--- config.mk ---
export PLATFORM = asap7
export DESIGN_NAME = ahb_master_arbiter
export DESIGN_NICKNAME = d
export VERILOG_FILES = /design/src/rtl/ahb_pkg.sv /design/src/rtl/ahb_arb_hold_cnt.sv /design/src/rtl/ahb_master_arbiter.sv
export SDC_FILE = /design/constraint.sdc
export NUM_CORES = 1
export LEC_CHECK = 0
export BUFFER_PORTS_ARGS = -buffer_cell BUFx2_ASAP7_75t_R
export CAP_MARGIN = 25
export CORE_AREA = 1.2 1.2 8.7 10.7
export CORNER = TC
export DETAILED_ROUTE_END_ITERATION = 7
export DIE_AREA = 0 0 9.9 11.9
export GPL_ROUTABILITY_DRIVEN = 0
export MAX_ROUTING_LAYER = M5
export PLACE_DENSITY_LB_ADDON = 0.08
export SLEW_MARGIN = 20
export SYNTH_ARGS = -nofsm -noshare
export SYNTH_HDL_FRONTEND = slang
export SYNTH_SLANG_ARGS = --single-unit
--- constraint.sdc ---
# times in ps, capacitances in fF
create_clock -name hclk_i -period 370 [get_ports hclk_i]
set_input_delay 18.5 -clock hclk_i [delete_from_list [all_inputs] [get_ports hclk_i]]
set_output_delay 18.5 -clock hclk_i [all_outputs]
set_load 1 [all_outputs]
--- src/rtl/ahb_pkg.sv ---
// Shared AHB-Lite encodings used by the fetch master, the load/store master
// and the arbiter between them.
package ahb_pkg;

  // htrans
  localparam logic [1:0] HTRANS_IDLE   = 2'b00;
  localparam logic [1:0] HTRANS_BUSY   = 2'b01;
  localparam logic [1:0] HTRANS_NONSEQ = 2'b10;
  localparam logic [1:0] HTRANS_SEQ    = 2'b11;

  // hburst
  localparam logic [2:0] HBURST_SINGLE = 3'b000;
  localparam logic [2:0] HBURST_INCR   = 3'b001;
  localparam logic [2:0] HBURST_WRAP4  = 3'b010;
  localparam logic [2:0] HBURST_INCR4  = 3'b011;
  localparam logic [2:0] HBURST_WRAP8  = 3'b100;
  localparam logic [2:0] HBURST_INCR8  = 3'b101;
  localparam logic [2:0] HBURST_WRAP16 = 3'b110;
  localparam logic [2:0] HBURST_INCR16 = 3'b111;

  // hsize
  localparam logic [2:0] HSIZE_BYTE  = 3'b000;
  localparam logic [2:0] HSIZE_HALF  = 3'b001;
  localparam logic [2:0] HSIZE_WORD  = 3'b010;
  localparam logic [2:0] HSIZE_DWORD = 3'b011;

  // hresp
  localparam logic [1:0] HRESP_OKAY  = 2'b00;
  localparam logic [1:0] HRESP_ERROR = 2'b01;
  localparam logic [1:0] HRESP_RETRY = 2'b10;
  localparam logic [1:0] HRESP_SPLIT = 2'b11;

  // True while a master is inside a burst (beats after the first one).
  function automatic logic htrans_in_burst(input logic [1:0] t);
    return (t == HTRANS_SEQ) || (t == HTRANS_BUSY);
  endfunction

endpackage

--- src/rtl/ahb_arb_hold_cnt.sv ---
// Saturating hold counter: counts cycles the non-owning master has waited
// and flags when the owner's time slice is used up.
module ahb_arb_hold_cnt #(
  parameter int MAX_HOLD = 16
) (
  input  logic clk_i,
  input  logic rst_i,
  input  logic clr_i,
  input  logic inc_i,
  output logic expired_o
);

  localparam int CW = (MAX_HOLD > 1) ? $clog2(MAX_HOLD) : 1;
  localparam logic [CW-1:0] LAST = CW'(MAX_HOLD - 1);

  logic [CW-1:0] cnt_q, cnt_d;

  // Clear wins over increment; stop at LAST so expiry stays asserted.
  always_comb begin
    cnt_d = cnt_q;
    if (clr_i) begin
      cnt_d = '0;
    end else if (inc_i && (cnt_q != LAST)) begin
      cnt_d = cnt_q + 1'b1;
    end
  end

  // Counter register.
  always_ff @(posedge clk_i) begin
    if (rst_i) begin
      cnt_q <= '0;
    end else begin
      cnt_q <= cnt_d;
    end
  end

  assign expired_o = (cnt_q == LAST);

endmodule

--- src/rtl/ahb_master_arbiter.sv ---
// Two-master AHB-Lite arbiter: m0 = instruction fetch, m1 = load/store.
// Address phase follows the current owner, write data follows the
// data-phase owner. Optional build macro ARB_ROUND_ROBIN_EN switches
// simultaneous-request resolution from fixed m0 priority to round robin.
module ahb_master_arbiter
  import ahb_pkg::*;
#(
  parameter int WIDTH    = 32,
  parameter int MAX_HOLD = 16
) (
  input  logic               hclk_i,
  input  logic               hreset_i,
  input  logic [1:0]         mreq_i,
  output logic [1:0]         mgrant_o,
  input  logic [3:0]         mhtrans_i,
  input  logic [2*WIDTH-1:0] mhaddr_i,
  input  logic [1:0]         mhwrite_i,
  input  logic [5:0]         mhsize_i,
  input  logic [5:0]         mhburst_i,
  input  logic [2*WIDTH-1:0] mhwdata_i,
  input  logic               hready_i,
  input  logic [1:0]         hresp_i,
  output logic [1:0]         mhready_o,
  output logic [3:0]         mhresp_o,
  output logic [1:0]         htrans_o,
  output logic [WIDTH-1:0]   haddr_o,
  output logic               hwrite_o,
  output logic [2:0]         hsize_o,
  output logic [2:0]         hburst_o,
  output logic [WIDTH-1:0]   hwdata_o,
  output logic               hmaster_o
);

  localparam logic [1:0] ST_IDLE = 2'd0;
  localparam logic [1:0] ST_OWN0 = 2'd1;
  localparam logic [1:0] ST_OWN1 = 2'd2;

  logic [1:0] state_q, state_d;
  logic       downer_q, downer_d;
  logic       owner, other;
  logic       owner_req, other_req;
  logic [1:0] owner_trans;
  logic       expired;
  logic       may_release;
  logic [1:0] both_pick;
  logic       cnt_clr, cnt_inc;

  assign owner     = (state_q == ST_OWN1);
  assign other     = ~owner;
  assign owner_req = owner ? mreq_i[1] : mreq_i[0];
  assign other_req = owner ? mreq_i[0] : mreq_i[1];
  assign owner_trans = owner ? mhtrans_i[3:2] : mhtrans_i[1:0];

  // A burst in flight pins the grant; otherwise the owner gives way when it
  // stops requesting, goes idle, or has used its slice while the other waits.
  assign may_release = !htrans_in_burst(owner_trans) &&
                       (!owner_req || (owner_trans == HTRANS_IDLE) ||
                        (expired && other_req));

`ifdef ARB_ROUND_ROBIN_EN
  logic rr_q, rr_d;

  // Pointer names the master that wins the next tie; flips away from
  // whoever was just granted.
  always_comb begin
    rr_d = rr_q;
    if (hready_i && (state_d != state_q) && (state_d != ST_IDLE)) begin
      rr_d = (state_d == ST_OWN0);
    end
  end

  // Round-robin pointer register.
  always_ff @(posedge hclk_i) begin
    if (hreset_i) begin
      rr_q <= 1'b0;
    end else begin
      rr_q <= rr_d;
    end
  end

  assign both_pick = rr_q ? ST_OWN1 : ST_OWN0;
`else
  assign both_pick = ST_OWN0;
`endif

  // Ownership transitions; nothing moves while the slave stretches a cycle.
  always_comb begin
    state_d = state_q;
    if (hready_i) begin
      if (state_q == ST_IDLE) begin
        case (mreq_i)
          2'b01:   state_d = ST_OWN0;
          2'b10:   state_d = ST_OWN1;
          2'b11:   state_d = both_pick;
          default: state_d = ST_IDLE;
        endcase
      end else if (may_release) begin
        if (other_req) begin
          state_d = other ? ST_OWN1 : ST_OWN0;
        end else if (!owner_req) begin
          state_d = ST_IDLE;
        end
      end
    end
  end

  // Data phase belongs to whoever owned the address phase that just completed.
  always_comb begin
    downer_d = downer_q;
    if (hready_i) begin
      downer_d = owner;
    end
  end

  // Control registers.
  always_ff @(posedge hclk_i) begin
    if (hreset_i) begin
      state_q  <= ST_IDLE;
      downer_q <= 1'b0;
    end else begin
      state_q  <= state_d;
      downer_q <= downer_d;
    end
  end

  assign cnt_clr = hready_i && (state_d != state_q);
  assign cnt_inc = hready_i && other_req;

  ahb_arb_hold_cnt #(
    .MAX_HOLD (MAX_HOLD)
  ) u_hold_cnt (
    .clk_i     (hclk_i),
    .rst_i     (hreset_i),
    .clr_i     (cnt_clr),
    .inc_i     (cnt_inc),
    .expired_o (expired)
  );

  assign hmaster_o = owner;
  assign mgrant_o  = owner ? 2'b10 : 2'b01;

  assign htrans_o = owner_trans;
  assign haddr_o  = owner ? mhaddr_i[2*WIDTH-1:WIDTH] : mhaddr_i[WIDTH-1:0];
  assign hwrite_o = owner ? mhwrite_i[1] : mhwrite_i[0];
  assign hsize_o  = owner ? mhsize_i[5:3] : mhsize_i[2:0];
  assign hburst_o = owner ? mhburst_i[5:3] : mhburst_i[2:0];
  assign hwdata_o = downer_q ? mhwdata_i[2*WIDTH-1:WIDTH] : mhwdata_i[WIDTH-1:0];

  // Slave response goes back to both masters untouched; each qualifies it
  // with its own grant.
  assign mhready_o = {2{hready_i}};
  assign mhresp_o  = {2{hresp_i}};

endmodule

--- asap7_excerpts/config.mk ---
# Excerpt of asap7/config.mk
# A value set with ?= is a default, which the design's own settings replace.
export DONT_USE_CELLS          = *x1p*_ASAP7* *xp*_ASAP7*
export DONT_USE_CELLS          += SDF* ICG*
export PLACE_DENSITY ?= 0.60
export MIN_ROUTING_LAYER       ?= M2
export MIN_CLK_ROUTING_LAYER   ?= M4
export MAX_ROUTING_LAYER       ?= M7
--- asap7_excerpts/tech.lef ---
# Excerpt of asap7/lef/asap7_tech_1x_201209.lef
LAYER M1
  TYPE ROUTING ;
  DIRECTION VERTICAL ;
  PITCH 0.036 ;
  WIDTH 0.018 ;
END M1
LAYER M2
  TYPE ROUTING ;
  DIRECTION HORIZONTAL ;
  WIDTH 0.018 ;
  PITCH 0.045 0.036 ;
END M2
LAYER M3
  TYPE ROUTING ;
  DIRECTION VERTICAL ;
  PITCH 0.036 ;
  WIDTH 0.018 ;
END M3
LAYER M4
  TYPE ROUTING ;
  DIRECTION HORIZONTAL ;
  PITCH 0.048 ;
  WIDTH 0.024 ;
END M4
LAYER M5
  TYPE ROUTING ;
  DIRECTION VERTICAL ;
  PITCH 0.048 ;
  WIDTH 0.024 ;
END M5
LAYER M6
  TYPE ROUTING ;
  DIRECTION HORIZONTAL ;
  PITCH 0.064 ;
  WIDTH 0.032 ;
END M6
LAYER M7
  TYPE ROUTING ;
  DIRECTION VERTICAL ;
  PITCH 0.064 ;
  WIDTH 0.032 ;
  TYPE ROUTING ;
  DIRECTION VERTICAL ;
END M7
# Excerpt of asap7/lef/asap7sc7p5t_28_R_1x_220121a.lef
SITE asap7sc7p5t
  CLASS CORE ;
  SIZE 0.054 BY 0.270 ;
END asap7sc7p5t
--- asap7_excerpts/setRC.tcl ---
# Excerpt of asap7/setRC.tcl
# kohm/um and fF/um, for estimates until the routed wires are extracted.
set_layer_rc -layer M2 -resistance 4.62311E-02 -capacitance 1.84542E-01
set_layer_rc -layer M3 -resistance 3.63251E-02 -capacitance 1.53955E-01
set_layer_rc -layer M4 -resistance 2.03083E-02 -capacitance 1.89434E-01
set_layer_rc -layer M5 -resistance 1.93005E-02 -capacitance 1.71593E-01
set_layer_rc -layer M6 -resistance 1.18619E-02 -capacitance 1.76146E-01
set_layer_rc -layer M7 -resistance 1.25311E-02 -capacitance 1.47030E-01
set_wire_rc -signal -resistance 3.23151E-02 -capacitance 1.73323E-01
set_wire_rc -clock -resistance 5.13971E-02 -capacitance 1.44549E-01
--- asap7_excerpts/cells.lib ---
/* Excerpt of the cell library that the flow read, with its values unchanged. Cells: for some kinds
   of gate, the type with the most total area after synthesis of the first run. It also covers part
   of the worst setup path after layout of the first run. Some of that path's arcs have their delay
   table, in full. Further tables are examples, with their first few index points only. Units and
   nominal conditions, the same in each file, are given once. Everything else is left out. */
/* asap7/lib/NLDM/asap7sc7p5t_AO_RVT_TT_nldm_211120.lib.gz */
library (asap7sc7p5t_AO_RVT_TT_nldm_211120) {
  delay_model : table_lookup;
  capacitive_load_unit (1,ff);
  leakage_power_unit : "1pW";
  time_unit : "1ps";
  voltage_unit : "1V";
  nom_temperature : 25;
  nom_voltage : 0.7;
  operating_conditions (PVT_0P7V_25C) {
    process : 1;
    temperature : 25;
    voltage : 0.7;
  }
  power_lut_template (power_template_7x7_x1) {
    variable_1 : input_transition_time;
    variable_2 : total_output_net_capacitance;
  }
  cell (AO21x1_ASAP7_75t_R) {
    area : 0.08748;
    leakage_power () {
      value : 121.333;
    }
    pin (Y) {
      direction : output;
      function : "(A1 * A2) + (B)";
      internal_power () {
        related_pin : "B";
        when : "(!A1 * !A2)";
        rise_power (power_template_7x7_x1) {
          index_1 ("5, 10, 20");
          index_2 ("0.72, 1.44, 2.88");
          values ( \
            "0.101072, 0.105126, 0.108445", \
            "0.096912, 0.100737, 0.104178", \
            "0.092836, 0.0960597, 0.100402" \
          );
        }
      }
    }
    pin (A1) {
      direction : input;
      capacitance : 0.556025;
    }
    pin (A2) {
      direction : input;
      capacitance : 0.57002;
    }
    pin (B) {
      direction : input;
      capacitance : 0.570737;
    }
  }
}
/* asap7/lib/NLDM/asap7sc7p5t_INVBUF_RVT_TT_nldm_220122.lib.gz */
library (asap7sc7p5t_INVBUF_RVT_TT_nldm_211120) {
  lu_table_template (delay_template_7x7_x1) {
    variable_1 : input_net_transition;
    variable_2 : total_output_net_capacitance;
  }
  cell (INVx1_ASAP7_75t_R) {
    area : 0.04374;
    pin (Y) {
      direction : output;
      function : "!A";
      timing () {
        related_pin : "A";
        timing_sense : negative_unate;
        timing_type : combinational;
        cell_fall (delay_template_7x7_x1) {
          index_1 ("5, 10, 20, 40, 80, 160, 320");
          index_2 ("0.72, 1.44, 2.88, 5.76, 11.52, 23.04, 46.08");
          values ( \
            "6.00518, 8.39622, 13.0781, 22.4237, 41.1426, 78.379, 153.031", \
            "7.71302, 10.1596, 14.8368, 24.1492, 42.761, 80.0613, 154.617", \
            "10.1061, 13.3743, 18.4017, 27.697, 46.399, 83.5346, 158.105", \
            "13.269, 17.8226, 24.5832, 35.049, 53.655, 90.7296, 165.181", \
            "17.3575, 23.7179, 33.1966, 47.1425, 68.0362, 105.158, 179.514", \
            "22.5185, 31.2389, 44.3655, 63.7283, 92.1292, 134.491, 208.906", \
            "28.6074, 40.4989, 58.5851, 85.3283, 124.678, 182.428, 267.697" \
          );
        }
      }
    }
    pin (A) {
      direction : input;
      capacitance : 0.619928;
    }
  }
}
/* asap7/lib/NLDM/asap7sc7p5t_SEQ_RVT_TT_nldm_220123.lib */
library (asap7sc7p5t_SEQ_RVT_TT_nldm_220123) {
  lu_table_template (delay_template_7x7) {
    variable_1 : input_net_transition;
    variable_2 : total_output_net_capacitance;
  }
  cell (DFFHQNx1_ASAP7_75t_R) {
    area : 0.2916;
    leakage_power () {
      value : 229.737;
    }
    pin (QN) {
      direction : output;
      function : "IQN";
      timing () {
        related_pin : "CLK";
        timing_sense : non_unate;
        timing_type : rising_edge;
        cell_rise (delay_template_7x7) {
          index_1 ("5, 10, 20, 40, 80, 160, 320");
          index_2 ("0.72, 1.44, 2.88, 5.76, 11.52, 23.04, 46.08");
          values ( \
            "46.8856, 51.7585, 59.6949, 73.0025, 96.6372, 142.289, 233.065", \
            "48.6113, 53.4897, 61.4278, 74.7336, 98.3684, 144.016, 234.801", \
            "51.8696, 56.7494, 64.6866, 77.9935, 101.628, 147.28, 238.056", \
            "57.2704, 62.1524, 70.0953, 83.3979, 107.046, 152.682, 243.462", \
            "64.7174, 69.5804, 77.5282, 90.8352, 114.478, 160.117, 250.894", \
            "74.8327, 79.7006, 87.6505, 100.964, 124.6, 170.263, 261.046", \
            "88.0252, 92.9301, 100.866, 114.184, 137.832, 183.475, 274.383" \
          );
        }
      }
    }
    pin (CLK) {
      direction : input;
      capacitance : 0.474736;
    }
    pin (D) {
      direction : input;
      capacitance : 0.558822;
    }
    ff (IQN,IQNN) {
      clocked_on : "CLK";
      next_state : "!D";
    }
  }
}
/* asap7/lib/NLDM/asap7sc7p5t_SIMPLE_RVT_TT_nldm_211120.lib.gz */
library (asap7sc7p5t_SIMPLE_RVT_TT_nldm_211120) {
  power_lut_template (power_template_7x7_x1) {
    variable_1 : input_transition_time;
    variable_2 : total_output_net_capacitance;
  }
  cell (AND3x1_ASAP7_75t_R) {
    area : 0.08748;
    leakage_power () {
      value : 100.76;
    }
    pin (Y) {
      direction : output;
      function : "(A * B * C)";
      internal_power () {
        related_pin : "C";
        rise_power (power_template_7x7_x1) {
          index_1 ("5, 10");
          index_2 ("0.72, 1.44, 2.88");
          values ( \
            "0.0961498, 0.100344, 0.104852", \
            "0.092988, 0.09699, 0.101525" \
          );
        }
      }
    }
    pin (A) {
      direction : input;
      capacitance : 0.589755;
    }
    pin (B) {
      direction : input;
      capacitance : 0.553015;
    }
    pin (C) {
      direction : input;
      capacitance : 0.55229;
    }
  }
}
# The excerpt's cells in the synthesized netlist of the first run
[synth_cell_usage]
columns = ["cell_type", "n", "total_area_um2"]
rows = [
  ["AO21x1", 78, 6.823],
  ["AND3x1", 41, 3.587],
  ["DFFHQNx1", 7, 2.041],
  ["INVx1", 10, 0.437],
  ["other types (25)", 104, 9.856],
  ["total", 240, 22.745],
]

# Slew, load and delay along the final worst setup path of the first run
# Extracted parasitics: loads include the wires, and delays are computed at the effective capacitance, not at the whole load.
[layout_launch]
kind = "flip-flop to output port"
launch_clock_arrival_ps = 37.2
[layout_path_arcs]
columns = ["cell_type", "arc", "edge_in_out", "input_wire_delay_ps", "in_slew_ps", "output_load_fF", "arc_delay_ps", "out_arrival_ps"]
rows = [
  ["DFFHQNx1", "CLK -> QN", "rise -> rise", 0.0, 14.8, 5.87, 76.5, 113.7],
  ["INVx3", "A -> Y", "rise -> fall", 0.5, 63.2, 21.25, 45.1, 159.2],
  ["NAND2x2", "A -> Y", "fall -> rise", 1.4, 65.4, 1.31, 25.6, 186.2],
  ["BUFx3", "A -> Y", "rise -> rise", 0.1, 25.0, 28.74, 53.9, 240.1],
  ["INVx1", "A -> Y", "rise -> fall", 9.5, 100.3, 1.49, 25.9, 275.6],
  ["BUFx2", "A -> Y", "fall -> fall", 0.2, 30.6, 1.29, 26.9, 302.7],
]
[layout_capture]
t_arrival_ps = 302.8
required_ps = 351.5
slack_ps = 48.7

==> qor.csv, run 1 <==
stage,metric,value,unit
global_routing,grt_pass1_vias,3067,
detailed_routing,vias_per_cell,6.13,
min_path,holdCritPathClass,input port to flip-flop,
floorplanning,die_w,9.90,um
timing,hold_viol_final,0,
synth,ys_ff_latch,7,
detailed_routing,drt_iter0_markers,97,
worst_setup_path,path_max_fanout,42,
worst_setup_path,required,352,ps
worst_setup_path,crit_type,flip-flop to output port,
pwr,sw_frac_of_total,35.3,%
pwr,p_total,167,uW
clock_network,cts_resized,0,
timing,fmax,3.11,GHz
timing,drv_slew,0,
synth,avgSynthCellArea,0.0948,sq um
clock_network,insertion_delay,38,ps
pwr,combPwrFrac,72.7,%
timing,setup_tns,0,ps
timing,fin_crit,321,ps
synth,syn_nets,393,
synth,async_flop_share,0,%
worst_setup_path,r2r_cells,6,
synth,synth_top_area_share,30.0,%
timing,worst-slew-pin-transition,206,ps
clock_network,cts_htree_levels,1,
floorplanning,num_rows,34,
cells_and_area,finalNetCount,604,
pwr,ir_worst_vdd,1.33,mV
synth,synthXorXnorAreaFrac,0,%
min_path,holdPathStages,3,
pwr,p_leak,0.0344,uW
synth,synth_comb_area_leader,compound AO/OA/AOI/OAI gates,
worst_setup_path,timing.rr.end,u_hold_cnt.cnt_q[3],
place,portBuffers,228,
floorplanning,start_util,33.2,%
synth,synth-compound-area-share,40.4,%
clock_network,cts_hold_buf,0,
synth,ys.flop_type,DFFHQNx1,
clock_network,cts_tree,built,
clock_network,cts-root-buf,BUFx2,
synth,yosys_warnings,1,
floorplanning,core_area,68.4,sq um
synth,yosysMostFrequentCell,AO21x1,
timing,skew,2.15,ps
pwr,power.internal,108,uW
synth,yosys.area.top_type,AO21x1,
timing,relSlewSlack,35.5,%
detailed_routing,drt-pass1-iter-count,4,
flow_run,max_cap_viol_count,0,
detailed_routing,drc,0,
cells_and_area,drive_gt1_share,65.3,%
min_path,min_to,u_hold_cnt.cnt_q[3],
place,dp_hpwl,879,um
synth,ys_top_cells_by_count,"AO21x1, AND3x1, AND2x2",
clock_network,cts_setup_buffers,0,
detailed_routing,routedWlPerCell,1.96,um
detailed_routing,vias,3174,
worst_setup_path,cp-end-kind,output port,
global_routing,grt_pass1_wl,1490,um
clock_network,clk_pin_slew,15,ps
pwr,p_clk_share,11.6,%
status,outcome,"complete, no violations",
global_routing,grt_max_degree,43,
worst_setup_path,startpoint_type,flip-flop,
detailed_routing,drt-total-wl,1010,um
synth,synth_area_leaders,"AO21x1, AND3x1, AND2x2",
min_path,hold_start,hreset_i,
pwr,seqPwrFrac,15.7,%
synth,yosysSeqAreaShare,8.97,%
clock_network,clock-sinks,7,
synth,synthSimpleGateAreaFrac,38.4,%
worst_setup_path,cp.arrival,303,ps
cells_and_area,fill_cells,434,
worst_setup_path,timing.rr.start,state_q[1],
timing,rsz0062_at_grt,no,
timing,finalSetupViolCount,0,
worst_setup_path,rrSetupSlack,61,ps
cells_and_area,n_antenna_cell,0,
pwr,power_switching,59.1,uW
pwr,powerDensity,4190,mW/mm^2
global_routing,track_usage,12.8,%
floorplanning,die_h,11.9,um
clock_network,cts_buffer_depth,2,
floorplanning,io_pins,235,
cells_and_area,area_growth,75.7,%
synth,yosys.area_share.adder,0,%
detailed_routing,detail-route-antenna-nets,0,
floorplanning,die_area,118,sq um
timing,fin_crit_sh,86.8,%
clock_network,cts_inserted_buffers,3,
synth,syn_area,22.7,sq um
global_routing,grt-ovfl-total,0,
synth,synth_cell_types,29,
synth,synthCells,240,
[layer usage]
layer	wire length, um	vias up	global-route usage, %
M4	172	114	6.75
M5	126	0	5.33
M1	-	1274	-
M7	0	-	-
M6	0	0	-
M2	353	1481	19.6
M3	362	305	17.1
[worst max-delay path, stage by stage (launching register included)]
cell      delay (ps)
DFFHQNx1          76
INVx3             45
NAND2x2           26
BUFx3             54
INVx1             26
BUFx2             27
[how the worst max path moves through the flow]
stage	slack [ps]	to	depth (start not counted)	start
floorplan	95	u_hold_cnt.cnt_q[0]	6	state_q[0]
detailed placement	60	u_hold_cnt.cnt_q[0]	6	state_q[1]
global placement	64	u_hold_cnt.cnt_q[0]	6	state_q[1]
CTS	50	mgrant_o[1]	5	state_q[1]
global route	33	mgrant_o[1]	5	state_q[1]
finish	49	mgrant_o[1]	5	state_q[1]
[power groups by stage]
stage	combinational, uW	sequential, uW	clock, uW
after global placement	122	26.8	0
after CTS	123	26.2	19.3
after floorplan	67.1	26.5	0
after detailed placement	122	26.9	0
after global routing	128	26.4	20.1
final	122	26.2	19.4
[sequential cells by signal (all words and copies together) (netlist names)]
name              count
downer_q              1
state_q               2
u_hold_cnt.cnt_q      4
[cell type report]
| type | instances | area (sq um) | share of cell area, % |
|---|---|---|---|
| repair buffers | 234 | 17.1 | 42.9 |
| inverters | 12 | 0.569 | 1.42 |
| flip-flops and latches | 7 | 2.04 | 5.11 |
| well taps | 68 | 1.98 | 4.96 |
| multi-input cells | 193 | 17.9 | 44.9 |
| clock buffers | 4 | 0.292 | 0.730 |
[per-stage QoR]
stage	worst slack [ps]	instance area, sq um	hold WS, ps	cells	utilization [%]
finish	48.7	40.0	10.2	518	58.4
global route	33.1	40.0	11.0	518	58.4
CTS	50.5	40.0	9.91	518	58.4
detailed placement	60.3	39.7	37.0	514	58.0
global placement	64.2	39.7	37.0	514	58.0
floorplan	94.9	22.7	29.5	240	-
[logic make-up (layout without fill, tap and decap cells)]
kind of cell / after synthesis / in the layout
flip-flops: 7 / 7
AO/OA/AOI/OAI: 97 / 97
buffers and inverters: 40 / 250
AND/OR/NAND/NOR: 96 / 96
[cells in the final DEF (no fill, tap or decap), types with 4 or more instances in the layout]
cell type	Yosys	final
OR4x1	4	4
OA211x2	4	4
AND2x2	33	33
AO21x1	78	78
BUFx2	25	232
INVx1	10	10
BUFx3	1	6
AND3x1	41	41
DFFHQNx1	7	7
OA21x2	4	4
Power figures use the tool's default switching activity.
==> run 2: changes to the inputs <==
--- a/config.mk
+++ b/config.mk
@@ -5,12 +5,13 @@
 export SDC_FILE = /design/constraint.sdc
 export NUM_CORES = 1
 export LEC_CHECK = 0
+export ABC_AREA = 1
 export BUFFER_PORTS_ARGS = -buffer_cell BUFx2_ASAP7_75t_R
 export CAP_MARGIN = 25
-export CORE_AREA = 1.2 1.2 8.7 10.7
+export CORE_AREA = 1.2 1.2 8.7 10.8
 export CORNER = TC
 export DETAILED_ROUTE_END_ITERATION = 7
-export DIE_AREA = 0 0 9.9 11.9
+export DIE_AREA = 0 0 9.9 12
 export GPL_ROUTABILITY_DRIVEN = 0
 export MAX_ROUTING_LAYER = M5
 export PLACE_DENSITY_LB_ADDON = 0.08
==> qor.csv, run 2 <==
stage,metric,value,unit
floorplanning,num_rows,35,
timing,setup_tns,0,ps
clock_network,cts_inserted_buffers,3,
timing,fin_crit_sh,82.5,%
timing,skew,2.80,ps
synth,ys.flop_type,DFFHQNx1,
floorplanning,die_h,12,um
pwr,p_leak,0.0348,uW
detailed_routing,drt-pass1-iter-count,2,
detailed_routing,drt_iter0_markers,49,
cells_and_area,multi_input_area,18.9,sq um
clock_network,clk_pin_slew,15,ps
clock_network,cts_htree_levels,1,
global_routing,track_usage,12.3,%
place,portBuffers,228,
timing,relSlewSlack,33.5,%
worst_setup_path,worst-path-buf-inv,1,
worst_setup_path,cp_common_cell,NAND2x1,
clock_network,insertion_delay,39,ps
place,place_ws,63.0,ps
clock_network,clock-sinks,7,
synth,syn_nets,403,
detailed_routing,m3_length,385,um
timing,fin_crit,305,ps
pwr,powerDensity,4480,mW/mm^2
detailed_routing,drt-total-wl,986,um
synth,yosysSeqAreaShare,8.54,%
floorplanning,die_w,9.90,um
min_path,holdCritPathClass,input port to flip-flop,
cells_and_area,regMostFlops,u_hold_cnt.cnt_q,
worst_setup_path,crit_type,flip-flop to flip-flop,
floorplanning,die_area,119,sq um
worst_setup_path,crit_chain,BUFx3 -> NAND3x1 -> NAND2x1 -> NAND2x1 -> OAI21x1 -> OR4x1 -> NAND2x2 -> NOR3x1,
global_routing,grt_pass1_vias,3123,
synth,synth_cell_types,24,
detailed_routing,routedWlPerCell,1.85,um
place,dp_hpwl,871,um
timing,hold_ws,10.9,ps
synth,yosys.area.top_type,AO21x1,
synth,async_flop_share,0,%
pwr,p_total,186,uW
timing,worst-slew-pin-transition,213,ps
synth,synth_top_area_share,27.1,%
worst_setup_path,cp-end-kind,flip-flop,
synth,avgSynthCellArea,0.0956,sq um
detailed_routing,vias,3224,
synth,ys_ff_latch,7,
detailed_routing,wl_m2,334,um
synth,yosysMostFrequentCell,AO21x1,
global_routing,grt_max_degree,34,
cells_and_area,fill_cells,473,
cells_and_area,reg_top3,"u_hold_cnt.cnt_q: 4 flops, state_q: 2 flops, downer_q: 1 flops",
clock_network,cts_tree,built,
cells_and_area,seq_area,2.04,sq um
pwr,ir_worst_vdd,1.07,mV
worst_setup_path,slowest_stage,DFFHQNx1,
cells_and_area,final_cell_mix,"BUFx2, AO21x1, AND3x1",
cells_and_area,largest_register_ffs,4,
clock_network,cts_buffer_depth,2,
worst_setup_path,startpoint_type,flip-flop,
clock_network,cts-root-buf,BUFx2,
synth,ys_top_cells_by_count,"AO21x1, AND3x1, AND2x2",
status,outcome,"complete, no violations",
synth,synthCells,250,
detailed_routing,vias_per_cell,6.05,
worst_setup_path,cp.arrival,338,ps
global_routing,grt-ovfl-total,0,
cells_and_area,finalNetCount,617,
global_routing,grt_pass1_wl,1480,um
cells_and_area,final_common_cell,BUFx2,
detailed_routing,wl_m4,117,um
timing,hold_viol_final,0,
floorplanning,io_pins,235,
worst_setup_path,max_stage_delay,72,ps
synth,yosys_warnings,1,
timing,drv_slew,0,
cells_and_area,drive_gt1_share,61.8,%
floorplanning,start_util,33.9,%
detailed_routing,drc,0,
worst_setup_path,path_max_fanout,27,
timing,setup_ws,64.6,ps
timing,rsz0062_at_grt,no,
floorplanning,core_area,70.4,sq um
timing,fmax,3.27,GHz
timing,finalSetupViolCount,0,
worst_setup_path,crit_family,simple AND/OR/NAND/NOR gates,
worst_setup_path,required,403,ps
synth,syn_area,23.9,sq um
synth,synth_area_leaders,"AO21x1, AND3x1, AND2x2",
cells_and_area,n_antenna_cell,0,
detailed_routing,detail-route-antenna-nets,0,
detailed_routing,highest_layer,M5,
cells_and_area,area_growth,73.4,%
flow_run,max_cap_viol_count,0,
==> run 2: cell count changes in the layout (fill, tap and decap cells not counted), sizes merged, moves of 3 or more <==
cell,change
AO21,-5
NOR2,+8
INV,+3
OA211,-4
AND4,-5
NOR3,+5
OR2,-3
OAI21,+9
NAND2,+10
OR4,-3
==> run 2: cell type report <==
type | count | area share [%]
Tap cell | 70 | 4.93
Sequential cell | 7 | 4.93
Inverter | 15 | 1.86
Timing Repair Buffer | 236 | 41.8
Clock buffer | 4 | 1.02
Multi-Input combinational cell | 201 | 45.5
==> run 2: what timing repair did <==
item	CTS	global route
gates resized for setup	0	0
setup buffers	0	0
endpoints found under the hold margin	2	0
hold buffers	1	0
==> run 2: final timing paths <==
check                         to                 from  cells after the start  slack, ps
max reg2reg  u_hold_cnt.cnt_q[3]           state_q[0]                      8         65
min                   state_q[0]             hreset_i                      3         11
max          u_hold_cnt.cnt_q[3]           state_q[0]                      8         65
min reg2reg  u_hold_cnt.cnt_q[3]  u_hold_cnt.cnt_q[3]                      2         77
==> run 2: worst register-to-register path: cells and delay by family (launching register included) <==
kind                   cells  stage delay (ps)
AND/OR/NAND/NOR            6              160
flip-flops                 1               72
AO/OA/AOI/OAI              1               19
buffers and inverters      1               50
==> run 2: per-stage QoR <==
| stage | std cells | cell area (sq um) | util (%) |
|---|---|---|---|
| 5_1_grt | 533 | 41.4 | 58.8 |
| 3_5_place_dp | 528 | 40.9 | 58.1 |
| 2_1_floorplan | 250 | 23.9 | - |
| 4_1_cts | 533 | 41.4 | 58.8 |
| 6_report | 533 | 41.4 | 58.8 |
| 3_3_place_gp | 528 | 40.9 | 58.1 |
==> run 2: power breakdown <==
| part | internal [uW] | total, uW | switching (uW) |
|---|---|---|---|
| Sequential | 23.8 | 25.5 | 1.63 |
| Combinational | 75.4 | 131 | 56.1 |
| Clock | 19.5 | 28.8 | 9.22 |
| Total | 119 | 186 | 66.9 |
==> run 2: routing by layer <==
| metal | global-route usage [%] | vias to the layer above |
|---|---|---|
| M1 | - | 1277 |
| M3 | 16.8 | 296 |
| M2 | 18.8 | 1509 |
| M5 | 7.58 | 0 |
| M7 | - | - |
| M4 | 3.80 | 142 |
| M6 | - | 0 |
==> run 2: cells by family after synthesis <==
logic type | share of synthesized area (%)
simple gates | 42.5
xor+xnor | 0.671
flops | 8.54
buf+inv | 12.6
compound gates | 35.8
==> run 3: changes to the inputs <==
--- a/config.mk
+++ b/config.mk
@@ -8,10 +8,10 @@
 export ABC_AREA = 1
 export BUFFER_PORTS_ARGS = -buffer_cell BUFx2_ASAP7_75t_R
 export CAP_MARGIN = 25
-export CORE_AREA = 1.2 1.2 8.7 10.8
+export CORE_AREA = 1.2 1.2 9.1 11.2
 export CORNER = TC
 export DETAILED_ROUTE_END_ITERATION = 7
-export DIE_AREA = 0 0 9.9 12
+export DIE_AREA = 0 0 10.3 12.4
 export GPL_ROUTABILITY_DRIVEN = 0
 export MAX_ROUTING_LAYER = M5
 export PLACE_DENSITY_LB_ADDON = 0.08
==> constraint.sdc (replaced) <==
# times in ps, capacitances in fF
create_clock -name hclk_i -period 270 [get_ports hclk_i]
set_input_delay 13.5 -clock hclk_i [delete_from_list [all_inputs] [get_ports hclk_i]]
set_output_delay 13.5 -clock hclk_i [all_outputs]
set_load 1 [all_outputs]
==> qor.csv, run 3 (synthesized netlist as in run 2, its figures left out) <==
stage,metric,value,unit
cells_and_area,area_growth,83.7,%
detailed_routing,drt-pass1-iter-count,4,
worst_setup_path,path_max_fanout,4,
timing,fmax,3.65,GHz
worst_setup_path,required,301,ps
floorplanning,die_w,10.3,um
clock_network,cts_htree_levels,1,
pwr,powerDensity,5880,mW/mm^2
global_routing,track_usage,11.7,%
flow_run,max_cap_viol_count,0,
timing,fin_crit_sh,101,%
cells_and_area,reg_top3,"u_hold_cnt.cnt_q: 4 flops, state_q: 2 flops, downer_q: 1 flops",
floorplanning,start_util,31.4,%
detailed_routing,drc,0,
worst_setup_path,slowest_stage,DFFHQNx2,
cells_and_area,fill_cells,480,
timing,rsz0062_at_grt,yes,
timing,setup_ws,-3.65,ps
pwr,ir_worst_vdd,1.40,mV
timing,relSlewSlack,76.6,%
floorplanning,die_h,12.4,um
worst_setup_path,startpoint_type,flip-flop,
detailed_routing,vias_per_cell,5.94,
cells_and_area,drive_gt1_share,64.0,%
clock_network,insertion_delay,37,ps
detailed_routing,detail-route-antenna-nets,0,
timing,finalSetupViolCount,4,
worst_setup_path,max_stage_delay,72,ps
global_routing,grt_pass1_wl,1500,um
pwr,p_total,258,uW
floorplanning,die_area,128,sq um
clock_network,cts-root-buf,BUFx2,
cells_and_area,largest_register_ffs,4,
clock_network,cts_tree,built,
clock_network,cts_inserted_buffers,3,
global_routing,grt_pass1_vias,3106,
worst_setup_path,cp-end-kind,flip-flop,
cells_and_area,fin_util,57.7,%
detailed_routing,routedWlPerCell,1.82,um
timing,drv_slew,0,
timing,fin_crit,274,ps
timing,hold_viol_final,0,
floorplanning,core_area,76.1,sq um
detailed_routing,drt_iter0_markers,119,
worst_setup_path,crit_type,flip-flop to flip-flop,
clock_network,clock-sinks,7,
cells_and_area,n_antenna_cell,0,
status,outcome,"finished, violations left",
timing,worst-slew-pin-transition,74.9,ps
cells_and_area,final_cell_mix,"BUFx2, AO21x1, AND3x1",
pwr,p_leak,0.0393,uW
timing,skew,1.85,ps
worst_setup_path,crit_chain,BUFx6f -> INVx3 -> NOR2x2 -> NOR2x1 -> OAI21x1 -> AOI21x1 -> OAI21x1 -> NAND2x1 -> NOR2x1 -> NAND2x2 -> NOR3x1,
floorplanning,num_rows,36,
detailed_routing,drt-total-wl,1010,um
global_routing,grt_max_degree,34,
status,failed_checks,setup timing,
floorplanning,io_pins,235,
global_routing,grt-ovfl-total,0,
place,portBuffers,228,
min_path,holdCritPathClass,input port to flip-flop,
timing,setup_tns,-10.6,ps
worst_setup_path,cp.arrival,304,ps
clock_network,cts_buffer_depth,2,
cells_and_area,finalNetCount,638,
place,dp_hpwl,891,um
detailed_routing,vias,3302,
cells_and_area,final_common_cell,BUFx2,
clock_network,clk_pin_slew,16,ps
cells_and_area,regMostFlops,u_hold_cnt.cnt_q,
## run 3: changes by cell type in the layout (fill, tap and decap cells not counted)
cell      before  now
BUFx10         1    0
INVx8          0    1
DFFHQNx1       7    5
BUFx12f        0    1
BUFx3          7   20
INVx6          1    0
BUFx2        232  233
BUFx6f         0    7
DFFHQNx2       0    2
NOR2x1         8    7
NOR2x2         1    2
## run 3: path summary, 6_finish.rpt
check	startpoint	to	slack, ps	depth (start not counted)
setup / recovery	state_q[0]	u_hold_cnt.cnt_q[3]	-4	11
hold / removal	hreset_i	state_q[0]	3	3
setup reg to reg	state_q[0]	u_hold_cnt.cnt_q[3]	-4	11
hold reg to reg	u_hold_cnt.cnt_q[3]	u_hold_cnt.cnt_q[3]	76	2
## run 3: report_power, final
group / internal, uW / switching [uW] / total, uW
Sequential: 32.9 / 2.09 / 35.0
Combinational: 116 / 80.2 / 196
Clock: 14.9 / 11.7 / 26.6
## run 3: cell type report
cell class | instances | area [sq um] | share of cell area, %
Multi-Input combinational cell | 201 | 18.9 | 43.1
Timing Repair Buffer | 257 | 19.7 | 44.9
Clock buffer | 4 | 0.292 | 0.664
Tap cell | 72 | 2.10 | 4.78
Sequential cell | 7 | 2.07 | 4.72
Inverter | 15 | 0.802 | 1.83
## run 3: worst max-delay path, delay by kind of cell (launching register included)
kind	cells	cell delay, ps
AO/OA/AOI/OAI	3	55
flip-flops	1	72
AND/OR/NAND/NOR	6	99
buffers and inverters	2	38
## run 3: timing repair
item / CTS / global route
setup buffers: 2 / 5
hold buffers: 1 / 0
endpoints found under the setup margin: 31 / 14
pin swaps: 7 / 6
resized for setup: 9 / 4
hold endpoints to repair: 2 / 0
## run 3: per-layer routing
layer / vias up / GRT usage, % / wire (um)
M1: 1319 / - / -
M2: 1527 / 17.8 / 324
M3: 291 / 15.6 / 385
M4: 165 / 3.00 / 112
M5: 0 / 8.16 / 191
M6: 0 / - / 0
M7: - / - / 0
## run 3: metrics by stage
stage	hold slack [ps]	setup WS, ps	cell area [sq um]	cells
floorplan	8.21	-2.56	23.9	250
finish	3.40	-3.65	43.9	556
detailed placement	27.0	-16.4	42.3	544
global placement	27.0	-13.5	42.3	544
CTS	3.69	-1.56	43.2	551
global route	2.57	-12.9	43.9	556
